==> src/rtl/ex_stage_unit.sv <==
// Execute stage of the 5-stage MIPS pipeline: ALU control and datapath, branch-target
// adder, destination-register select and a stalling shift-add multiplier feeding EX/MEM.
module ex_stage_unit #(
    parameter int WIDTH      = 32,
    parameter int MUL_CYCLES = 32
) (
    input  logic             clk,
    input  logic             rst,
    input  logic             in_valid,
    input  logic [1:0]       ctlwb_in,
    input  logic [2:0]       ctlm_in,
    input  logic             regdst,
    input  logic             alusrc,
    input  logic [1:0]       aluop,
    input  logic [WIDTH-1:0] npc,
    input  logic [WIDTH-1:0] rdata1,
    input  logic [WIDTH-1:0] rdata2,
    input  logic [WIDTH-1:0] s_extend,
    input  logic [4:0]       instr_2016,
    input  logic [4:0]       instr_1511,
    input  logic             mem_stall,
    input  logic             flush,
    output logic             ex_busy,
    output logic             out_valid,
    output logic [1:0]       wb_ctlout,
    output logic [2:0]       m_ctlout,
    output logic [WIDTH-1:0] add_result,
    output logic             zero,
    output logic [WIDTH-1:0] alu_result,
    output logic [WIDTH-1:0] rdata2out,
    output logic [4:0]       muxout
);

    localparam int CNT_W = (MUL_CYCLES > 1) ? $clog2(MUL_CYCLES) : 1;
    localparam logic [CNT_W-1:0] CNT_LAST = CNT_W'(MUL_CYCLES - 1);
    localparam logic [CNT_W-1:0] CNT_ONE  = CNT_W'(1);

    typedef enum logic [1:0] {
        ST_IDLE = 2'b00,
        ST_MUL  = 2'b01,
        ST_DONE = 2'b10
    } state_t;

    typedef enum logic [2:0] {
        OP_ADD = 3'd0,
        OP_SUB = 3'd1,
        OP_AND = 3'd2,
        OP_OR  = 3'd3,
        OP_SLT = 3'd4,
        OP_MUL = 3'd5
    } alu_op_t;

    state_t           state_r;
    state_t           next_state_s;
    alu_op_t          alu_op_s;
    logic [WIDTH-1:0] operand_b_s;
    logic [WIDTH-1:0] alu_value_s;
    logic [WIDTH-1:0] branch_target_s;
    logic [4:0]       dest_s;
    logic             mul_decoded_s;
    logic             accept_s;
    logic             load_alu_s;
    logic             load_done_s;
    logic [WIDTH-1:0] mcand_r;
    logic [WIDTH-1:0] mplier_r;
    logic [WIDTH-1:0] acc_r;
    logic [CNT_W-1:0] count_r;

    assign operand_b_s     = alusrc ? s_extend : rdata2;
    assign branch_target_s = npc + {s_extend[WIDTH-3:0], 2'b00};
    assign dest_s          = regdst ? instr_1511 : instr_2016;
    assign mul_decoded_s   = in_valid && (alu_op_s == OP_MUL);
    assign ex_busy         = mem_stall | (state_r == ST_MUL) | ((state_r == ST_IDLE) & mul_decoded_s);

    // ALU control: aluop class, with funct decode for R-type
    always_comb begin
        alu_op_s = OP_ADD;
        case (aluop)
            2'b00: alu_op_s = OP_ADD;
            2'b01: alu_op_s = OP_SUB;
            2'b11: alu_op_s = OP_OR;
            2'b10: begin
                case (s_extend[5:0])
                    6'h20:   alu_op_s = OP_ADD;
                    6'h22:   alu_op_s = OP_SUB;
                    6'h24:   alu_op_s = OP_AND;
                    6'h25:   alu_op_s = OP_OR;
                    6'h2A:   alu_op_s = OP_SLT;
                    6'h18:   alu_op_s = OP_MUL;
                    default: alu_op_s = OP_ADD;
                endcase
            end
            default: alu_op_s = OP_ADD;
        endcase
    end

    // Single-cycle ALU; MUL goes through the iterative datapath instead
    always_comb begin
        alu_value_s = {WIDTH{1'b0}};
        case (alu_op_s)
            OP_ADD:  alu_value_s = rdata1 + operand_b_s;
            OP_SUB:  alu_value_s = rdata1 - operand_b_s;
            OP_AND:  alu_value_s = rdata1 & operand_b_s;
            OP_OR:   alu_value_s = rdata1 | operand_b_s;
            OP_SLT:  alu_value_s = ($signed(rdata1) < $signed(operand_b_s)) ?
                                   {{(WIDTH-1){1'b0}}, 1'b1} : {WIDTH{1'b0}};
            OP_MUL:  alu_value_s = {WIDTH{1'b0}};
            default: alu_value_s = rdata1 + operand_b_s;
        endcase
    end

    // Next-state and load strobes; flush overrides these in the registers
    always_comb begin
        next_state_s = state_r;
        accept_s     = 1'b0;
        load_alu_s   = 1'b0;
        load_done_s  = 1'b0;
        case (state_r)
            ST_IDLE: begin
                if (!mem_stall) begin
                    if (mul_decoded_s) begin
                        next_state_s = ST_MUL;
                        accept_s     = 1'b1;
                    end else begin
                        next_state_s = ST_IDLE;
                        load_alu_s   = 1'b1;
                    end
                end else begin
                    next_state_s = ST_IDLE;
                end
            end
            ST_MUL: begin
                if (count_r == CNT_LAST) begin
                    next_state_s = ST_DONE;
                end else begin
                    next_state_s = ST_MUL;
                end
            end
            ST_DONE: begin
                if (!mem_stall) begin
                    next_state_s = ST_IDLE;
                    load_done_s  = 1'b1;
                end else begin
                    next_state_s = ST_DONE;
                end
            end
            default: next_state_s = ST_IDLE;
        endcase
    end

    // FSM state register
    always_ff @(posedge clk) begin
        if (rst) begin
            state_r <= ST_IDLE;
        end else if (flush) begin
            state_r <= ST_IDLE;
        end else begin
            state_r <= next_state_s;
        end
    end

    // Shift-add multiplier: one partial product accumulated per MUL cycle
    always_ff @(posedge clk) begin
        if (rst) begin
            mcand_r  <= {WIDTH{1'b0}};
            mplier_r <= {WIDTH{1'b0}};
            acc_r    <= {WIDTH{1'b0}};
            count_r  <= {CNT_W{1'b0}};
        end else if (!flush && accept_s) begin
            mcand_r  <= rdata1;
            mplier_r <= operand_b_s;
            acc_r    <= {WIDTH{1'b0}};
            count_r  <= {CNT_W{1'b0}};
        end else if (!flush && (state_r == ST_MUL)) begin
            acc_r    <= acc_r + (mplier_r[0] ? mcand_r : {WIDTH{1'b0}});
            mcand_r  <= {mcand_r[WIDTH-2:0], 1'b0};
            mplier_r <= {1'b0, mplier_r[WIDTH-1:1]};
            count_r  <= count_r + CNT_ONE;
        end
    end

    // EX/MEM pipeline register; data fields hold across flush and bubbles
    always_ff @(posedge clk) begin
        if (rst) begin
            out_valid  <= 1'b0;
            wb_ctlout  <= 2'b00;
            m_ctlout   <= 3'b000;
            add_result <= {WIDTH{1'b0}};
            zero       <= 1'b0;
            alu_result <= {WIDTH{1'b0}};
            rdata2out  <= {WIDTH{1'b0}};
            muxout     <= 5'd0;
        end else if (flush) begin
            out_valid <= 1'b0;
            wb_ctlout <= 2'b00;
            m_ctlout  <= 3'b000;
        end else if (load_done_s) begin
            out_valid  <= 1'b1;
            wb_ctlout  <= ctlwb_in;
            m_ctlout   <= ctlm_in;
            add_result <= branch_target_s;
            zero       <= (acc_r == {WIDTH{1'b0}});
            alu_result <= acc_r;
            rdata2out  <= rdata2;
            muxout     <= dest_s;
        end else if (accept_s) begin
            out_valid <= 1'b0;
            wb_ctlout <= 2'b00;
            m_ctlout  <= 3'b000;
        end else if (load_alu_s) begin
            out_valid  <= in_valid;
            wb_ctlout  <= in_valid ? ctlwb_in : 2'b00;
            m_ctlout   <= in_valid ? ctlm_in : 3'b000;
            add_result <= branch_target_s;
            zero       <= (alu_value_s == {WIDTH{1'b0}});
            alu_result <= alu_value_s;
            rdata2out  <= rdata2;
            muxout     <= dest_s;
        end
    end

endmodule

==> config.mk <==
export PLATFORM = asap7
export DESIGN_NAME = ex_stage_unit
export DESIGN_NICKNAME = d
export VERILOG_FILES = /design/src/rtl/ex_stage_unit.sv
export SDC_FILE = /design/constraint.sdc
export NUM_CORES = 1
export LEC_CHECK = 0
export BUFFER_PORTS_ARGS = -buffer_cell BUFx2_ASAP7_75t_R
export CAP_MARGIN = 20
export CELL_PAD_IN_SITES_DETAIL_PLACEMENT = 1
export CELL_PAD_IN_SITES_GLOBAL_PLACEMENT = 2
export CORE_AREA = 2 2 30.9 31.1
export CORNER = BC
export CTS_CLUSTER_SIZE = 8
export DETAILED_ROUTE_END_ITERATION = 7
export DIE_AREA = 0 0 32.9 33.1
export PLACE_DENSITY_LB_ADDON = 0.08
export SYNTH_ARGS = -nofsm -noshare
export SYNTH_HDL_FRONTEND = slang
export SYNTH_SLANG_ARGS = --single-unit
==> constraint.sdc <==
# times in ps, capacitances in fF
create_clock -name clk -period 550 [get_ports clk]
set_input_delay 55 -clock clk [delete_from_list [all_inputs] [get_ports clk]]
set_output_delay 55 -clock clk [all_outputs]
set_load 1 [all_outputs]
==> asap7_excerpts/config.mk <==
# From asap7/config.mk (excerpt)
# A value set with ?= is a default, which the design's own settings replace.
export DONT_USE_CELLS          = *x1p*_ASAP7* *xp*_ASAP7*
export DONT_USE_CELLS          += SDF* ICG*
export IO_PLACER_H             ?= M4
export IO_PLACER_V             ?= M5
export PLACE_DENSITY ?= 0.60
export MIN_ROUTING_LAYER       ?= M2
export MIN_CLK_ROUTING_LAYER   ?= M4
export MAX_ROUTING_LAYER       ?= M7
==> asap7_excerpts/tech.lef <==
# From asap7/lef/asap7_tech_1x_201209.lef (excerpt)
LAYER M2
  TYPE ROUTING ;
  DIRECTION HORIZONTAL ;
  WIDTH 0.018 ;
  PITCH 0.045 0.036 ;
END M2
LAYER M3
  TYPE ROUTING ;
  DIRECTION VERTICAL ;
  PITCH 0.036 ;
  WIDTH 0.018 ;
END M3
LAYER M4
  TYPE ROUTING ;
  DIRECTION HORIZONTAL ;
  PITCH 0.048 ;
  WIDTH 0.024 ;
END M4
LAYER M5
  TYPE ROUTING ;
  DIRECTION VERTICAL ;
  PITCH 0.048 ;
  WIDTH 0.024 ;
END M5
LAYER M6
  TYPE ROUTING ;
  DIRECTION HORIZONTAL ;
  PITCH 0.064 ;
  WIDTH 0.032 ;
END M6
LAYER M7
  TYPE ROUTING ;
  DIRECTION VERTICAL ;
  PITCH 0.064 ;
  WIDTH 0.032 ;
  TYPE ROUTING ;
  DIRECTION VERTICAL ;
END M7
# From asap7/lef/asap7sc7p5t_28_R_1x_220121a.lef (excerpt)
SITE asap7sc7p5t
  CLASS CORE ;
  SIZE 0.054 BY 0.270 ;
END asap7sc7p5t
==> asap7_excerpts/setRC.tcl <==
# From asap7/setRC.tcl (excerpt)
# Resistance in kohm and capacitance in fF, per um of wire. Final timing uses extracted values instead.
set_layer_rc -layer M2 -resistance 4.62311E-02 -capacitance 1.84542E-01
set_layer_rc -layer M3 -resistance 3.63251E-02 -capacitance 1.53955E-01
set_layer_rc -layer M4 -resistance 2.03083E-02 -capacitance 1.89434E-01
set_layer_rc -layer M5 -resistance 1.93005E-02 -capacitance 1.71593E-01
set_layer_rc -layer M6 -resistance 1.18619E-02 -capacitance 1.76146E-01
set_layer_rc -layer M7 -resistance 1.25311E-02 -capacitance 1.47030E-01
set_wire_rc -signal -resistance 3.23151E-02 -capacitance 1.73323E-01
set_wire_rc -clock -resistance 5.13971E-02 -capacitance 1.44549E-01
==> asap7_excerpts/cells.lib <==
/* An excerpt, not the whole library; the values are those that the flow read. Cells: for some kinds
   of gate, the type with the most total area after synthesis of run 1. It also covers part of the
   worst setup path after synthesis of run 1. Some of that path's arcs have their delay table, with
   only the index points near the path's slews and loads. Of an arc's conditions, only those that
   set its delay on the path are kept. Further tables are examples, with their first few index
   points only. All files have the units and conditions of the first. Everything else is left out.
   */
/* asap7/lib/NLDM/asap7sc7p5t_AO_RVT_FF_nldm_211120.lib.gz */
library (asap7sc7p5t_AO_RVT_FF_nldm_211120) {
  delay_model : table_lookup;
  capacitive_load_unit (1,ff);
  leakage_power_unit : "1pW";
  time_unit : "1ps";
  voltage_unit : "1V";
  input_threshold_pct_fall : 50;
  input_threshold_pct_rise : 50;
  nom_temperature : 0;
  nom_voltage : 0.77;
  output_threshold_pct_fall : 50;
  output_threshold_pct_rise : 50;
  slew_lower_threshold_pct_fall : 10;
  slew_lower_threshold_pct_rise : 10;
  slew_upper_threshold_pct_fall : 90;
  slew_upper_threshold_pct_rise : 90;
  operating_conditions (PVT_0P77V_0C) {
    process : 1;
    temperature : 0;
    voltage : 0.77;
  }
  lu_table_template (delay_template_7x7_x1) {
    variable_1 : input_net_transition;
    variable_2 : total_output_net_capacitance;
  }
  cell (AO31x2_ASAP7_75t_R) {
    area : 0.23328;
    pin (Y) {
      direction : output;
      function : "(A1 * A2 * A3) + (B)";
      timing () {
        related_pin : "A1";
        timing_sense : positive_unate;
        timing_type : combinational;
        cell_fall (delay_template_7x7_x1) {
          index_1 ("10, 20");
          index_2 ("1.44, 2.88, 5.76");
          values ( \
            "14.2453, 16.4174, 20.1762", \
            "16.1041, 18.3111, 22.131" \
          );
        }
      }
    }
    pin (A1) {
      direction : input;
      capacitance : 1.23661;
    }
    pin (A2) {
      direction : input;
      capacitance : 1.15767;
    }
    pin (A3) {
      direction : input;
      capacitance : 1.1476;
    }
    pin (B) {
      direction : input;
      capacitance : 0.995971;
    }
  }
}
/* asap7/lib/NLDM/asap7sc7p5t_INVBUF_RVT_FF_nldm_220122.lib.gz */
library (asap7sc7p5t_INVBUF_RVT_FF_nldm_211120) {
  lu_table_template (delay_template_7x7_x1) {
    variable_1 : input_net_transition;
    variable_2 : total_output_net_capacitance;
  }
  cell (BUFx2_ASAP7_75t_R) {
    area : 0.0729;
    pin (Y) {
      direction : output;
      function : "A";
      timing () {
        related_pin : "A";
        timing_sense : positive_unate;
        timing_type : combinational;
        cell_fall (delay_template_7x7_x1) {
          index_1 ("10, 20, 40");
          index_2 ("5.76, 11.52");
          values ( \
            "21.0313, 27.9712", \
            "24.1683, 31.066", \
            "29.1814, 36.1697" \
          );
        }
      }
    }
    pin (A) {
      direction : input;
      capacitance : 0.577042;
    }
  }
}
/* asap7/lib/NLDM/asap7sc7p5t_OA_RVT_FF_nldm_211120.lib.gz */
library (asap7sc7p5t_OA_RVT_FF_nldm_211120) {
  lu_table_template (delay_template_7x7_x1) {
    variable_1 : input_net_transition;
    variable_2 : total_output_net_capacitance;
  }
  cell (OAI21x1_ASAP7_75t_R) {
    area : 0.11664;
    pin (Y) {
      direction : output;
      function : "(!A1 * !A2) + (!B)";
      timing () {
        related_pin : "B";
        timing_sense : negative_unate;
        timing_type : combinational;
        when : "(!A1 * A2)";
        cell_rise (delay_template_7x7_x1) {
          index_1 ("10, 20, 40");
          index_2 ("0.72, 1.44");
          values ( \
            "5.77036, 7.0775", \
            "7.50921, 9.28714", \
            "9.86958, 12.2873" \
          );
        }
      }
    }
    pin (A1) {
      direction : input;
      capacitance : 1.23921;
    }
    pin (A2) {
      direction : input;
      capacitance : 1.07892;
    }
    pin (B) {
      direction : input;
      capacitance : 1.37889;
    }
  }
}
/* asap7/lib/NLDM/asap7sc7p5t_SIMPLE_RVT_FF_nldm_211120.lib.gz */
library (asap7sc7p5t_SIMPLE_RVT_FF_nldm_250407) {
  lu_table_template (delay_template_7x7) {
    variable_1 : input_net_transition;
    variable_2 : total_output_net_capacitance;
  }
  power_lut_template (power_template_7x7) {
    variable_1 : input_transition_time;
    variable_2 : total_output_net_capacitance;
  }
  cell (AND3x1_ASAP7_75t_R) {
    area : 0.08748;
    pin (Y) {
      direction : output;
      function : "(A * B * C)";
      timing () {
        related_pin : "C";
        timing_sense : positive_unate;
        timing_type : combinational;
        cell_rise (delay_template_7x7) {
          index_1 ("10, 20, 40");
          index_2 ("0.72, 1.44");
          values ( \
            "17.804, 20.4043", \
            "19.0026, 21.6116", \
            "20.7297, 23.4116" \
          );
        }
      }
    }
    pin (A) {
      direction : input;
      capacitance : 0.653322;
    }
    pin (B) {
      direction : input;
      capacitance : 0.612447;
    }
    pin (C) {
      direction : input;
      capacitance : 0.645417;
    }
  }
  cell (MAJx2_ASAP7_75t_R) {
    area : 0.13122;
    cell_leakage_power : 132.383;
    leakage_power () {
      value : 132.383;
    }
    pin (Y) {
      direction : output;
      function : "(A * B) + (A * C) + (B * C)";
      timing () {
        related_pin : "C";
        timing_sense : positive_unate;
        timing_type : combinational;
        when : "(!A * B)";
        cell_fall (delay_template_7x7) {
          index_1 ("5, 10");
          index_2 ("1.44, 2.88, 5.76");
          values ( \
            "19.4787, 22.0238, 26.22", \
            "20.8327, 23.3755, 27.5774" \
          );
        }
      }
    }
    pin (A) {
      direction : input;
      capacitance : 0.660089;
    }
    pin (B) {
      direction : input;
      capacitance : 1.2507;
    }
    pin (C) {
      direction : input;
      capacitance : 1.07706;
    }
  }
  cell (OR2x2_ASAP7_75t_R) {
    area : 0.08748;
    pin (Y) {
      direction : output;
      function : "(A) + (B)";
      timing () {
        related_pin : "B";
        timing_sense : positive_unate;
        timing_type : combinational;
        cell_fall (delay_template_7x7) {
          index_1 ("20, 40, 80, 160");
          index_2 ("1.44, 2.88, 5.76");
          values ( \
            "20.7449, 23.1828, 27.2918", \
            "25.3558, 27.8826, 32.067", \
            "31.7211, 34.3749, 38.662", \
            "40.5492, 43.4688, 47.965" \
          );
        }
      }
    }
    pin (A) {
      direction : input;
      capacitance : 0.574119;
    }
    pin (B) {
      direction : input;
      capacitance : 0.572042;
    }
  }
  cell (XNOR2x2_ASAP7_75t_R) {
    area : 0.16038;
    cell_leakage_power : 154.365;
    leakage_power () {
      value : 154.365;
    }
    pin (Y) {
      direction : output;
      function : "(A * B) + (!A * !B)";
      timing () {
        related_pin : "B";
        timing_sense : negative_unate;
        timing_type : combinational;
        when : "!A";
        cell_fall (delay_template_7x7) {
          index_1 ("5, 10, 20");
          index_2 ("1.44, 2.88, 5.76");
          values ( \
            "24.56, 27.1547, 31.4057", \
            "25.7601, 28.3497, 32.6001", \
            "27.6704, 30.2613, 34.5213" \
          );
        }
      }
      internal_power () {
        related_pin : "B";
        rise_power (power_template_7x7) {
          index_1 ("5, 10, 20");
          index_2 ("1.44, 2.88");
          values ( \
            "1.28126, 1.30148", \
            "1.26902, 1.28803", \
            "1.2616, 1.28099" \
          );
        }
      }
    }
    pin (A) {
      direction : input;
      capacitance : 1.08224;
    }
    pin (B) {
      direction : input;
      capacitance : 1.01434;
    }
  }
}
/* asap7/lib/NLDM/asap7sc7p5t_SEQ_RVT_FF_nldm_220123.lib */
library (asap7sc7p5t_SEQ_RVT_FF_nldm_220123) {
  power_lut_template (passive_power_template_7x1) {
    variable_1 : input_transition_time;
  }
  cell (DFFHQNx1_ASAP7_75t_R) {
    area : 0.2916;
    leakage_power () {
      value : 150.698;
    }
    pin (QN) {
      direction : output;
      function : "IQN";
    }
    pin (CLK) {
      direction : input;
      capacitance : 0.52201;
      internal_power () {
        when : "(!D * !QN)";
        fall_power (passive_power_template_7x1) {
          index_1 ("5, 10, 20");
          values ( \
            "0.729938, 0.724046, 0.718802" \
          );
        }
      }
    }
    pin (D) {
      direction : input;
      capacitance : 0.62135;
    }
    ff (IQN,IQNN) {
      clocked_on : "CLK";
      next_state : "!D";
    }
  }
}
## Yosys cells after proc, flatten, opt, wreduce, memory -nomap -nowiden

Cells that the tools add are included.

| cells by class | value |
|---|---|
| equal/unequal tests | 17 |
| reduce and logical (&&, ||, !) cells | 14 |
| div/mod/pow operators | 0 |
| $lt $le $gt $ge | 1 |
| $add $sub $neg | 5 |
| shifts and indexed selects | 0 |
| muxes and demuxes | 50 |
| bitwise gates (word level) | 6 |
| $mul | 0 |

Operators with widths:

| kind | number |
|---|---|
| 32-bit two-way mux | 15 |
| 32-bit case mux with 5 select lines | 1 |
| 32-bit adder | 3 |
| 32-bit zero test | 2 |
| 32-bit AND | 1 |
| 32-bit < comparator | 1 |
| 32-bit OR | 1 |
| 32-bit subtractor | 1 |
| 6-bit equality test (second input constant) | 4 |
| 5-bit two-way mux | 4 |
| 1-bit two-way mux | 16 |
| 3-bit case mux with 5 select lines | 1 |
| 2-bit two-way mux | 7 |
| 3-bit two-way mux | 4 |
| 3-bit case mux with 4 select lines | 1 |
| 2-bit equality test (second input constant) | 3 |
| 3-bit by 2-bit equality test with 1-bit output (second input constant) | 2 |
| 3-bit equality test (second input constant) | 2 |
| 6-bit by 5-bit equality test with 1-bit output (second input constant) | 1 |
| 2-bit case mux with 3 select lines | 1 |
| 5-bit by 1-bit adder with 5-bit output (second input constant) | 1 |
| 5-bit equality test (second input constant) | 1 |
| 2-bit by 1-bit equality test with 1-bit output (second input constant) | 2 |
| 2-bit zero test | 2 |
| other kinds (11) | 16 |

| word-level totals | value |
|---|---|
| bits in latches | 0 |
| bits in registers | 211 |
| input port bits | 152 |
| bits in writable memories | 0 |
| memories kept | 0 |
| word-level logic and storage cells | 106 |
| ROM bits | 0 |
| output and inout bits | 109 |

## Logic depth before layout (Yosys ltp)

Gate-level depths: netlist of run 1.

| logic depth | value |
|---|---|
| depth in word-level cells | 11 |
| gate-level depth with buffers | 23 |
| mapped depth without buffers | 17 |

## Worst setup path before layout of run 1

OpenSTA, ideal clock, no wires.

| timing path | value |
|---|---|
| kind | register -> register |
| from | register mplier_r[0] |
| to | register acc_r[31] |
| cell stages (with the launch flop) | 24 |
| slack | -31.9 ps |
| clock period less this slack | 581.9 ps |
| data required time | 534.7 ps |
| library setup time | 15.3 ps |
| arrival | 566.6 ps |
| buffers on the path | 6 |
| path through | DFFHQNx1 > BUFx2 > BUFx2 > BUFx2 > BUFx2 > BUFx2 > BUFx2 > OR3x1 > FAx1 > FAx1 > OR2x2 > MAJx2 > OA22x2 > AO21x1 > AO22x1 > AO211x2 > AO21x1 > AO31x2 > AO22x1 > AO21x1 > OAI21x1 > XNOR2x2 > OAI21x1 > AND3x1 |

| between the ends | value |
|---|---|
| word-level cells in the longest chain between the ends | 2 |

Ends and longest elaborated chain:

| element | line | source |
|---|---|---|
| start, declared | 65 | `logic [WIDTH-1:0] mplier_r;` |
| start signal, assigned | 166 | `mplier_r <= {WIDTH{1'b0}};` |
| start signal, assigned | 171 | `mplier_r <= operand_b_s;` |
| start signal, assigned | 177 | `mplier_r <= {1'b0, mplier_r[WIDTH-1:1]};` |
| 32-bit two-way mux | 175 | `acc_r <= acc_r + (mplier_r[0] ? mcand_r : {WIDTH{1'b0}});` |
| 32-bit adder | 175 |  |
| end signal, assigned | 167 | `acc_r <= {WIDTH{1'b0}};` |
| end signal, assigned | 172 | `acc_r <= {WIDTH{1'b0}};` |
| end signal, assigned | 175 |  |
| end, declared | 66 | `logic [WIDTH-1:0] acc_r;` |

Every way passes these cells.
A chain may end at the register's enable or synchronous reset.

## Worst setup path in the final report of run 1

| timing path | value |
|---|---|
| from | register mplier_r[0] |
| to | register acc_r[30] |

The elaborated chain is that of the path after synthesis.

## The excerpt's cells in the synthesized netlist of run 1

Instances and area:

| cell type | number | area (um2) |
|---|---|---|
| DFFHQNx1 | 211 | 61.528 |
| XNOR2x2 | 123 | 19.727 |
| MAJx2 | 141 | 18.502 |
| BUFx2 | 165 | 12.028 |
| OR2x2 | 109 | 9.535 |
| AND3x1 | 80 | 6.998 |
| OAI21x1 | 56 | 6.532 |
| AO31x2 | 11 | 2.566 |
| other types (40) | 1517 | 151.195 |
| total | 2413 | 288.611 |

## Worst setup path after synthesis of run 1, arc by arc

OpenSTA, ideal clock, no wires.

| start of the path | value |
|---|---|
| kind | register -> register |
| launch clock arrival | 0.0 ps |

Arcs:

| cell type | arc | edge in and out | input slew (ps) | load (fF) | arc delay (ps) |
|---|---|---|---|---|---|
| DFFHQNx1 | CLK->QN | rise->fall | 0.0 | 4.07 | 43.7 |
| BUFx2 | A->Y | fall->fall | 30.3 | 6.86 | 28.1 |
| BUFx2 | A->Y | fall->fall | 20.4 | 9.02 | 28.2 |
| BUFx2 | A->Y | fall->fall | 25.3 | 7.71 | 27.8 |
| BUFx2 | A->Y | fall->fall | 22.3 | 6.24 | 25.3 |
| BUFx2 | A->Y | fall->fall | 18.7 | 6.87 | 25.1 |
| BUFx2 | A->Y | fall->fall | 20.1 | 8.15 | 27.0 |
| OR3x1 | B->Y | fall->fall | 23.2 | 2.24 | 28.0 |
| FAx1 | B->CON | fall->rise | 16.1 | 3.98 | 35.2 |
| FAx1 | B->CON | rise->fall | 61.6 | 2.87 | 36.0 |
| OR2x2 | B->Y | fall->fall | 45.8 | 1.08 | 25.6 |
| MAJx2 | C->Y | fall->fall | 8.4 | 0.56 | 18.8 |
| OA22x2 | B1->Y | fall->fall | 6.7 | 1.72 | 19.8 |
| AO21x1 | B->Y | fall->fall | 9.6 | 1.46 | 18.2 |
| AO22x1 | A1->Y | fall->fall | 10.6 | 2.67 | 25.4 |
| AO211x2 | A2->Y | fall->fall | 17.3 | 1.71 | 20.0 |
| AO21x1 | A2->Y | fall->fall | 8.5 | 2.66 | 19.8 |
| AO31x2 | A1->Y | fall->fall | 16.2 | 1.46 | 15.4 |
| AO22x1 | A1->Y | fall->fall | 6.9 | 1.26 | 20.5 |
| AO21x1 | B->Y | fall->fall | 10.8 | 1.38 | 18.3 |
| OAI21x1 | B->Y | fall->rise | 10.3 | 1.01 | 6.4 |
| XNOR2x2 | B->Y | rise->fall | 15.8 | 1.73 | 27.4 |
| OAI21x1 | A2->Y | fall->rise | 9.3 | 0.65 | 8.4 |
| AND3x1 | C->Y | rise->rise | 15.7 | 0.62 | 18.1 |

| end of the path | value |
|---|---|
| arrival | 566.6 ps |
| data required time | 534.7 ps |
| slack | -31.9 ps |

==> results summary, run 1 <==
The vias after detailed routing is 23200. For the pin with the worst max-slew slack, the measured transition is 226 ps. In the routed design, unresolved DRC markers number 0. Detailed placement ended at an HPWL of 7670 um. The worst pin sits at a relative slew slack of 29.3%.

Setup repair after global routing left no endpoint under its margin. The count of buffering cells on the critical path with inverters included is 1. The CTS H-tree depth is 1. The later-pin clock latency in the skew report is 78 ps.

Port buffering added 260 buffers. The shortest clock period the worst path allows after layout came out at 460 ps. The overall routed net length is 9580 um. The final count of pins violating max slew came out at 0.

The count of endpoints failing setup in the final report came out at 0. The proportion of layout cells with a drive suffix above 1 came out at 49.6%. The die footprint is 0.00109 sq mm. The die is 32.9 um wide. The required arrival time at the worst endpoint came out at 616 ps. The clock-pin slew on the worst setup and hold paths came out at 10 ps. The class of the worst hold path is input pin to flip-flop. Ranked by total cell area, the synthesized netlist is headed by DFFHQNx1_ASAP7_75t_R, XNOR2x2_ASAP7_75t_R, MAJx2_ASAP7_75t_R, OA211x2_ASAP7_75t_R, AND2x2_ASAP7_75t_R.

The leakage component of the power came out at 218 nW. The first-pass iteration count of the detailed router is 4. The post-synthesis average cell area came out at 0.120 sq um. The M4 routed wirelength is 787 um. STA classifies the critical path startpoint as a flip-flop. The clock tree skew after final layout is 9.16 ps. The largest fanout of any net on the critical path is 65.

For this block, the initial DRC count from the detailed router was 402. The cell area reported after detailed placement is 305 sq um. The number of global-route vias before repair is 21500. The first-pass GRT wire length is 13700 um. The critical path is of the flip-flop to flip-flop type. The portion of the post-synthesis area used by sequential elements is 21.3%. The net count reported at finish came out at 2733. Summed over its instances, the top area cell type makes up 21.3% of the synthesized netlist area. The global-route usage over all layers is 10.2%. The largest voltage drop on the vdd net is 4.24 mV. The post-synthesis cell type count came out at 48. TritonCTS built the clock tree. The number of storage elements in the synthesis netlist came out at 211. The max-cap check violation count came out at 0. The cell area after synthesis came out at 289 sq um. The data arrival at the endpoint of the critical path came out at 525 ps. The final RePlAce weighted congestion is 0.585. The length of routed wiring on M2 is 3890 um. The setup total negative slack came out at 0 ps. The layout overhead on the synthesized area came out at 9.59%. The most common cell in the synthesized netlist is INVx1_ASAP7_75t_R. Counting the buffers created by CTS gives 30.

Synthesis produced a netlist with a net count of 2570. The maximum frequency from static timing analysis is 2.18 GHz. The via-per-instance ratio came out at 8.16.

The maximum buffer depth of the clock tree is 3. The number of I/O pins came out at 261. After global routing the overflow that remains totals 0. The total core area is 833 sq um. The remaining antenna violation count after routing is 0. By count the netlist is led by INVx1_ASAP7_75t_R, DFFHQNx1_ASAP7_75t_R, AND2x2_ASAP7_75t_R. The wire length per cell is 3.37 um. The number of instances in the synthesized netlist came out at 2413. The areal power density over the cells is 6620 mW/mm^2. The count of clock tree sinks came out at 211. The most prevalent standard cell on the critical path is OA31x2_ASAP7_75t_R. The category of cells accounting for the largest share of critical-path delay is compound AO/OA/AOI/OAI gates.

DFFHQNx1_ASAP7_75t_R takes more of the synthesized area than any other cell. The endpoint kind of the worst setup timing path is a flip-flop. The final period utilization is 83.6%.

The design area came out at 316 sq um. The dominant register cell in the synthesized netlist is DFFHQNx1_ASAP7_75t_R. Traced cell by cell, the critical path runs through BUFx3 -> OR2x2 -> AO21x1 -> OA21x2 -> OA22x2 -> OA21x2 -> OA31x2 -> OA31x2 -> OA31x2 -> OR4x1 -> AND4x1 -> OA31x2 -> XNOR2x2 -> AND3x1 -> OA21x2. Hold is met by 7.10 ps. The initial utilization of the core area, before any placement, comes to 34.6%.

For this design, the slowest cell found on the critical path is DFFHQNx2_ASAP7_75t_R. The post-CTS setup buffer count is 0. The tree is rooted in a BUFx8_ASAP7_75t_R.

The flow ran to the end, and the final reports show no timing, DRC or antenna violations. The floorplan step set the die height to 33.1 um. Counting flops with an async set or reset pin after synthesis yields a share of 0%.

The final count of hold timing violations is 0. The number of rows created at floorplan is 107. In this design, the stage delay of the slowest critical-path cell is 61 ps.

The pin count of the biggest net entering global routing is 67. The number of synthesis warnings came out at 1. Detailed routing placed a total of 4470 um of wire on M3. The total inserted antenna cells is 0.
layer usage:
| metal | vias to the layer above | track usage (%) | share of wire (%) |
|---|---|---|---|
| M5 | 10 | 2.87 | 4.5 |
| M4 | 267 | 3.07 | 8.2 |
| M7 | - | 0 | 0 |
| M2 | 13100 | 23.3 | 41 |
| M1 | 8721 | - | - |
| M6 | 0 | 0 | 0 |
| M3 | 1102 | 20.2 | 47 |
worst reg2reg max path: cells and delay by family, from the launching register on:
| family | cells | stage delay (ps) |
|---|---|---|
| AOI/OAI and AO/OA | 9 | 191 |
| and+or+nand+nor | 4 | 118 |
| DFF | 1 | 61 |
| buffers and inverters | 1 | 55 |
| xor gates and xnor gates | 1 | 22 |
report_power, final:
group / switching, mW / internal, mW
sequential: 0.0110 / 0.610
clock: 0.273 / 0.522
combinational: 0.349 / 0.329
total: 0.633 / 1.46
flip-flops by register name, summed over array words and instances, names as in the netlist, 2 cells and up:
register and cells:
state_r 2, muxout 5, wb_ctlout 2, m_ctlout 3, mplier_r 32, mcand_r 32
alu_result 32, add_result 32, acc_r 32, count_r 5, rdata2out 32
final cells by class:
class	count	area (sq um)
multi-input cells	1802	204
repair buffers	303	22.9
flip-flops and latches	211	61.5
well taps	268	7.81
clock buffers	33	10.0
inverters	228	10.0
fillers	5128	517
per-stage QoR:
stage          total power [mW]  setup WS (ps)  utilization, %  instances
2_1_floorplan              1.17          0.521               -       2413
3_3_place_gp               1.31           87.5            36.6       2798
3_5_place_dp               1.31           84.9            36.6       2799
4_1_cts                    2.11           91.0            38.0       2845
5_1_grt                    2.16           74.7            38.0       2845
6_report                   2.09           90.3            38.0       2845
path summary, 6_finish.rpt:
check / from / end / slack [ps] / depth (start not counted)
max: mplier_r[0] / acc_r[30] / 90 / 15
min: instr_2016[3] / muxout[3] / 7 / 4
max reg2reg: mplier_r[0] / acc_r[30] / 90 / 15
min reg2reg: alu_result[10] / alu_result[10] / 41 / 1
cell usage in the layout, fill, tap and decap left out, types with 7 or more instances in the layout:
| cell | netlist | routed |
|---|---|---|
| AND4x1_ASAP7_75t_R | 28 | 28 |
| OR4x1_ASAP7_75t_R | 23 | 23 |
| NAND2x1_ASAP7_75t_R | 133 | 133 |
| AND2x2_ASAP7_75t_R | 167 | 167 |
| OAI21x1_ASAP7_75t_R | 56 | 56 |
| AOI221x1_ASAP7_75t_R | 11 | 11 |
| OR2x2_ASAP7_75t_R | 109 | 109 |
| XOR2x2_ASAP7_75t_R | 54 | 54 |
| BUFx16f_ASAP7_75t_R | 0 | 29 |
| DFFHQNx1_ASAP7_75t_R | 211 | 210 |
| AOI211x1_ASAP7_75t_R | 40 | 40 |
| AO31x2_ASAP7_75t_R | 11 | 11 |
| OA22x2_ASAP7_75t_R | 41 | 41 |
| NAND3x1_ASAP7_75t_R | 11 | 11 |
| AO221x1_ASAP7_75t_R | 25 | 25 |
| OR3x1_ASAP7_75t_R | 65 | 63 |
| AO22x1_ASAP7_75t_R | 10 | 10 |
| AOI22x1_ASAP7_75t_R | 21 | 21 |
| XNOR2x2_ASAP7_75t_R | 123 | 123 |
| OA211x2_ASAP7_75t_R | 141 | 141 |
| OA21x2_ASAP7_75t_R | 124 | 124 |
| AND5x1_ASAP7_75t_R | 9 | 9 |
| AO21x1_ASAP7_75t_R | 141 | 141 |
| AOI21x1_ASAP7_75t_R | 46 | 46 |
| MAJx2_ASAP7_75t_R | 141 | 141 |
| NOR2x1_ASAP7_75t_R | 130 | 129 |
| AO32x1_ASAP7_75t_R | 22 | 22 |
| INVx1_ASAP7_75t_R | 226 | 225 |
| AND3x1_ASAP7_75t_R | 80 | 80 |
| BUFx2_ASAP7_75t_R | 165 | 273 |
| OA31x2_ASAP7_75t_R | 7 | 7 |
| BUFx3_ASAP7_75t_R | 1 | 27 |
repair_timing:
| action | CTS | global route |
|---|---|---|
| endpoints found under the hold margin | 9 | 0 |
| hold buffers | 13 | 0 |
| gates resized for setup | 0 | 0 |
kinds of logic (layout without fill, tap and decap cells):
family | count (synthesis) | count (layout) | share of synthesized area (%)
flip-flops | 211 | 211 | 21.3
XOR/XNOR | 177 | 177 | 9.84
buffers and inverters | 400 | 564 | 8.05
adder cells (fa/ha/maj) | 146 | 146 | 6.76
AND/OR/NAND/NOR | 764 | 764 | 24.0
AO/OA/AOI/OAI | 715 | 715 | 30.0
No activity file was read; power rests on OpenSTA's default activity.
==> run 2, diff against run 1 <==
==> constraint.sdc (replaced) <==
# times in ps, capacitances in fF
create_clock -name clk -period 380 [get_ports clk]
set_input_delay 38 -clock clk [delete_from_list [all_inputs] [get_ports clk]]
set_output_delay 38 -clock clk [all_outputs]
set_load 1 [all_outputs]
==> run 2 against run 1 <==
- the flow now finishes with violations (setup timing)
- combinational power increased by 74%
- register-to-register slack lost 120 ps
- total power is 55% higher
- flip-flop and latch count did not move
- clock skew rose by 2.0 ps
- sequential power grew 45%
- clock power is 46% higher
- hold slack lost 0.80 ps
- critical endpoint is now acc_r[31]
- largest power group is now combinational cells
==> results summary, run 2 (same netlist as run 1, synthesis figures left out) <==
The maximum frequency from static timing analysis came out at 2.46 GHz. Across all layers, the routed design uses 25100 vias. In this run the remaining antenna-violating nets after routing total 0. The worst path in the final design needs a cycle of 407 ps, including I/O delays and setup. The number of placed cells counting well taps is 3092.

The design area is 352 sq um. The areal power density over the cells is 9200 mW/mm^2. The worst hold path belongs to the class input pin to flip-flop.

The total inserted antenna cells came out at 0. The final period utilization is 107%. The startpoint of the most critical register-to-register path is mplier_r[0]. The final count of pins violating max slew is 0. The critical path is of the flip-flop to flip-flop type.

The estimated wirelength of the detail-placed design came out at 8010 um. On the worst path, the slowest cell contributes a delay of 45 ps. The first-pass iteration count of the detailed router came out at 4.

The clock reaches the later pin of the worst-skew pair after 79 ps. The final setup slack of the worst path is -26.8 ps. The net count reported at finish is 3134. The library cell used most frequently in the layout, excluding fill and tap cells, is BUFx2_ASAP7_75t_R. The library cells used most frequently in the layout, excluding fill and tap cells, are BUFx2_ASAP7_75t_R, BUFx3_ASAP7_75t_R, INVx1_ASAP7_75t_R.

The first-pass GRT wire length is 14400 um. The die footprint came out at 0.00109 sq mm. STA classifies the critical path startpoint as a flip-flop. The worst setup path is captured at a flip-flop. The leakage component of the power came out at 250 nW. From bottom edge to top edge, the die measures 33.1 um. The count of clock tree sinks is 211.

The largest voltage drop on the vdd net came out at 5.21 mV. On the critical path the largest part of the delay comes from compound AO/OA/AOI/OAI gates. Across every metal layer, demand over resource in global routing totals 10.6%.

The data arrival at the endpoint of the critical path came out at 473 ps. The number of I/O port buffers is 260. TritonCTS built the clock tree. After detailed routing, the number of remaining DRC violations is 0.

The setup check on the worst reg-to-reg path leaves a slack of -27 ps. The layout overhead on the synthesized area is 21.8%. The number of I/O pins is 261. The count of endpoints failing setup in the final report is 9.

The CTS H-tree depth is 1. The initialized floorplan defines 107 standard-cell rows. The startpoint of the lowest-slack hold path is rdata1[13]. The wire length per cell is 3.06 um. The worst slack at placement came out at -40.2 ps. For this configuration, the core starts out at a cell density of 34.6%.

For this block, the initial DRC count from the detailed router was 450. The count of buffering cells on the critical path with inverters included came out at 0. The final RePlAce weighted congestion came out at 0.611. For this design, the slowest cell found on the critical path is DFFHQNx2_ASAP7_75t_R. The placed instances occupy a cell area of 332 sq um. The post-route non-filler standard cell count came out at 3246.

The worst slack on hold paths came out at 6.30 ps. The overall routed net length came out at 9920 um. Setup repair after global routing could not meet its margin everywhere. The proportion of layout cells with a drive suffix above 1 is 56.6%. For this run, the share of the core covered by cells in the final layout is 42.2%. The total global routing overflow came out at 0. After detailed routing, the number of vias per cell comes to 7.72. Headroom to the max-slew limit came out at 43.8%. Along the worst path, the maximum fanout reaches 4. In this run the deepest clock path goes through 3 buffers.

Data on the critical path is required at its endpoint by 446 ps. The number of global-route vias before repair is 23700. The clock tree skew after final layout is 11.1 ps. The clock-pin slew on the worst setup and hold paths is 10 ps. The tree is rooted in a BUFx8_ASAP7_75t_R. The critical path starts at mplier_r[0]. Walking the worst path, the cells encountered are OR3x1 -> FAx1 -> FAx1 -> OR2x2 -> MAJx2 -> OA22x2 -> AO21x1 -> AO22x2 -> AO211x2 -> AO21x2 -> AO31x2 -> AO22x2 -> AO21x1 -> OAI21x1 -> XNOR2x2 -> OAI21x1 -> AND3x1. The number of clock buffers added by TritonCTS is 30.

At the pin with the least slew margin, the transition time is 180 ps. The flow ran to the end, but the final reports show violations. The final count of hold timing violations came out at 0.

The final reports fail on setup timing. The total core area is 833 sq um. The pin count of the biggest net entering global routing came out at 52. The die extent in x came out at 32.9 um. Across the run, the number of max-cap violations was 0.
run 2: per-layer routing:
metal / GRT usage (%) / vias to the layer above / routed length, um
M3: 21.7 / 1123 / 4810
M7: 0 / - / 0
M6: 0 / 0 / 0
M4: 3.18 / 253 / 795
M2: 23.9 / 14200 / 3950
M1: - / 9522 / -
M5: 2.47 / 2 / 360
run 2: timing repair:
action                                  4_1_cts  5_1_grt
resized for setup                             3        1
hold buffers                                111        1
pin swaps                                    14       11
endpoints found under the setup margin        7       10
endpoints found under the hold margin        70        1
setup buffers                                 4        5
run 2: worst paths after layout:
kind / to / cells past startpoint
setup reg to reg: acc_r[31] / 17
hold reg to reg: alu_result[6] / 1
hold / removal: mcand_r[13] / 3
setup / recovery: acc_r[31] / 17
run 2: worst min-delay path, delay by kind of cell:
kind / cells / cell delay, ps
AOI/OAI and AO/OA: 2 / 34
buffers and inverters: 1 / 18
run 2: report_power, final:
part | internal (mW) | leakage (nW) | switching (mW)
registers | 0.883 | 34.5 | 0.0159
clock network | 0.755 | 10.1 | 0.400
logic | 0.628 | 206 | 0.552
total | 2.27 | 250 | 0.969
run 2: through the flow:
step                      power, mW  TNS, ps
after CTS                      3.26     -124
after detailed placement       2.07     -356
after global routing           3.33     -205
after global placement         2.07     -297
after floorplan                1.70    -1407
final                          3.24     -116
run 2: final cells by class:
cell class | count | area, sq um
multi-input cells | 1802 | 204
clock buffers | 33 | 10.0
inverters | 228 | 10.0
fillers | 5445 | 481
flip-flops and latches | 211 | 61.5
repair buffers | 704 | 57.8
well taps | 268 | 7.81
==> run 3, diff against run 2 <==
--- a/config.mk
+++ b/config.mk
@@ -7,13 +7,11 @@
 export LEC_CHECK = 0
 export BUFFER_PORTS_ARGS = -buffer_cell BUFx2_ASAP7_75t_R
 export CAP_MARGIN = 20
-export CELL_PAD_IN_SITES_DETAIL_PLACEMENT = 1
-export CELL_PAD_IN_SITES_GLOBAL_PLACEMENT = 2
-export CORE_AREA = 2 2 30.9 31.1
+export CORE_AREA = 1.5 1.5 28.2 28.4
 export CORNER = BC
 export CTS_CLUSTER_SIZE = 8
 export DETAILED_ROUTE_END_ITERATION = 7
-export DIE_AREA = 0 0 32.9 33.1
+export DIE_AREA = 0 0 29.7 29.9
 export PLACE_DENSITY_LB_ADDON = 0.08
 export SYNTH_ARGS = -nofsm -noshare
 export SYNTH_HDL_FRONTEND = slang
==> run 3 against run 2 <==
- maximum frequency up 1.4%
- cell count down 1.6%
- flip-flop and latch count unchanged
- die area down 18%
- combinational power about the same
- sequential power about the same
- core utilization up 6.6 points
- non-clock buffer count down 31
- setup slack better by 5.8 ps
- first-iteration DRC count up 7.8%
- global-route usage up 0.90 points
- the flow still finishes with violations (setup timing)
- via count down 1.4%
==> results summary, run 3 (same netlist as run 1, synthesis figures left out) <==
The flow ran to the end, but the final reports show violations. The final reports fail on setup timing. The via-per-instance ratio is 7.73. The launch point of the critical path is mplier_r[0]. Static timing analysis puts the maximum clock frequency at 2.49 GHz. The class of the worst hold path is input pin to flip-flop. The count of endpoints failing setup in the final report is 6.

The clock tree skew after final layout is 8.14 ps. The endpoint identified for the worst register-to-register timing path is acc_r[31]. In this run, the combinational gates consume 36.1% of the power. The detailed-route DRC error count is 0. The net count reported at finish is 3103. Counting I/O delays and the setup requirement, the final critical path takes 401 ps. The library cell used most frequently in the layout, excluding fill and tap cells, is BUFx2_ASAP7_75t_R. The setup slack on the worst flop-to-flop path is -21 ps. The remaining antenna violation count after routing came out at 0. The CTS H-tree depth is 1. In this run the deepest clock path goes through 3 buffers. Net switching is 29.9% of the power. The leakage component of the power came out at 247 nW.

The post-route non-filler standard cell count is 3195. In this run the tightest slew margin relative to its limit is 46.9%. The cell sitting at the root of the clock tree is a BUFx8_ASAP7_75t_R. The sequential cell area in the final layout is 61.5 sq um. The startpoint identified for the worst register-to-register timing path is mplier_r[0].

In the post-route analysis, the smallest setup slack over all paths is -21.0 ps. The number of global-route vias before repair is 22400. The global-route M3 utilization came out at 23.4%. The final critical path takes up 106% of the cycle.

The final RePlAce weighted congestion is 0.630. The total global routing overflow is 0. Along the worst path, the maximum fanout reaches 4.

For the worst setup path, the data required time is 452 ps. The slowest stage of the critical path is the DFFHQNx2_ASAP7_75t_R cell. The die extent in x is 29.7 um. Clock tree synthesis inserted a total of 30 buffers. The wire length per cell came out at 2.78 um. The total core area is 713 sq um. The actual slew at the worst max-slew pin came out at 170 ps.

On the final layout, the worst hold slack is 3.31 ps. Per report_power, the sequential group accounts for 28.2% of the total. Cell internal power was estimated by the tool at 2.24 mW. In the layout the commonest cells are BUFx2_ASAP7_75t_R, BUFx3_ASAP7_75t_R, INVx1_ASAP7_75t_R. The count of clock tree sinks is 211. The largest voltage drop on the vdd net came out at 5.91 mV. Setup repair after global routing could not meet its margin everywhere.

The footprint of the multi-input gates came out at 204 sq um. The worst register-to-register path has a depth of 17. During I/O placement, the number of pins put on the boundary was 261. In this run, placement finished with an instance count of 3063. The initial utilization of the core area, before any placement, comes to 40.5%.

The worst setup path is of the flip-flop to flip-flop kind. The capturing element of the worst setup path is acc_r[31]. The layout overhead on the synthesized area is 20.5%. The areal power density over the cells came out at 9170 mW/mm^2. In the final layout, the share of cells above drive strength 1 is 56.2%. The total inserted antenna cells came out at 0. The data arrival at the endpoint of the critical path is 473 ps.

The pin count of the biggest net entering global routing is 54. The clock-pin slew on the worst setup and hold paths came out at 9 ps. The first-pass GRT wire length is 12900 um. The layer carrying the most global-route usage is M2. In this design, the stage delay of the slowest critical-path cell is 45 ps. Fill cells in the final layout number 3780. The die height is 29.9 um. Global routing consumed, on the M2 layer, 26.7% of the routing resources. The number of I/O port buffers came out at 260. Global routing consumed, over all layers together, 11.5% of the routing resources. STA classifies the critical path startpoint as a flip-flop. In this run the core area contains 99 standard-cell rows. The reported net switching power came out at 0.952 mW. The final count of hold timing violations came out at 0.

The max-cap check violation count is 0. Traced cell by cell, the critical path runs through OR3x1 -> FAx1 -> FAx1 -> OR2x2 -> MAJx2 -> OA22x2 -> AO21x1 -> AO22x2 -> AO211x2 -> AO21x2 -> AO31x2 -> AO22x2 -> AO21x1 -> OAI21x1 -> XNOR2x2 -> OR3x1 -> AND3x1. The worst setup path is captured at a flip-flop. The first-pass iteration count of the detailed router is 4. The global-route M4 utilization came out at 2.91%.

The final layout contains routed wiring with a total length of 8890 um. The final count of pins violating max slew came out at 0. The estimated wirelength of the detail-placed design is 7140 um. The clock network power share is 35.7%. The count of routing violations after the opening detailed-route iteration is 485.

The vias after detailed routing came out at 24700. TritonCTS built the clock tree. The clock reaches the later pin of the worst-skew pair after 81 ps. The floorplan step defined a die boundary enclosing 888 sq um.
-- run 3: layout make-up --
cell class	count	share of cell area (%)
clock buffer	32	2.79
tap	248	2.08
timing repair buffer	673	15.7
sequential	211	17.7
inverter	228	2.88
multi-input combinational	1802	58.7
clock inverter	1	0.109
-- run 3: per-stage QoR --
step	total power, mW	util (%)	setup TNS (ps)	instance area, sq um	setup slack (ps)
after floorplan	1.70	-	-1407	290	-121
after global placement	2.04	46.3	-231	330	-33.0
after detailed placement	2.04	46.3	-294	330	-35.8
after CTS	3.20	48.8	-38.0	348	-19.2
after global routing	3.28	48.8	-115	348	-29.8
final	3.19	48.8	-49.6	348	-21.0
-- run 3: per-layer routing --
metal | share of wire (%) | routed length [um]
M7 | 0 | 0
M6 | 0 | 0
M5 | 4.1 | 366
M4 | 8.8 | 784
M3 | 47 | 4200
M2 | 40 | 3540
-- run 3: worst min path at each step --
stage                                end           start  slack [ps]  depth (start not counted)
after floorplan           alu_result[26]  alu_result[26]          39                          1
after global placement     alu_result[6]   alu_result[6]          40                          1
after detailed placement   alu_result[0]   alu_result[0]          40                          1
after CTS                    mcand_r[25]      rdata1[25]        0.05                          3
after global routing         mcand_r[26]      rdata1[26]         0.9                          4
final                        mcand_r[26]      rdata1[26]           3                          4
-- run 3: power groups by stage --
stage,Sequential (mW),Combinational [mW],Clock [mW]
finish,0.899,1.15,1.14
global route,0.899,1.19,1.18
CTS,0.899,1.15,1.15
detailed placement,0.919,1.12,0
global placement,0.919,1.12,0
floorplan,0.917,0.785,0
-- run 3: timing repair --
action / CTS / global route
setup endpoints to repair: 5 / 8
pin swaps: 6 / 4
cloned: 0 / 0
resized for setup: 1 / 1
hold buffers: 96 / 0
setup buffers: 2 / 3
endpoints found under the hold margin: 73 / 0
-- run 3: worst max-delay path: cells and delay by family, from the launching register on --
| kind | cells | cell delay (ps) |
|---|---|---|
| compound gates | 9 | 160 |
| simple gates | 4 | 81 |
| fa+ha+maj | 3 | 77 |
| flops | 1 | 45 |
| xor+xnor | 1 | 31 |
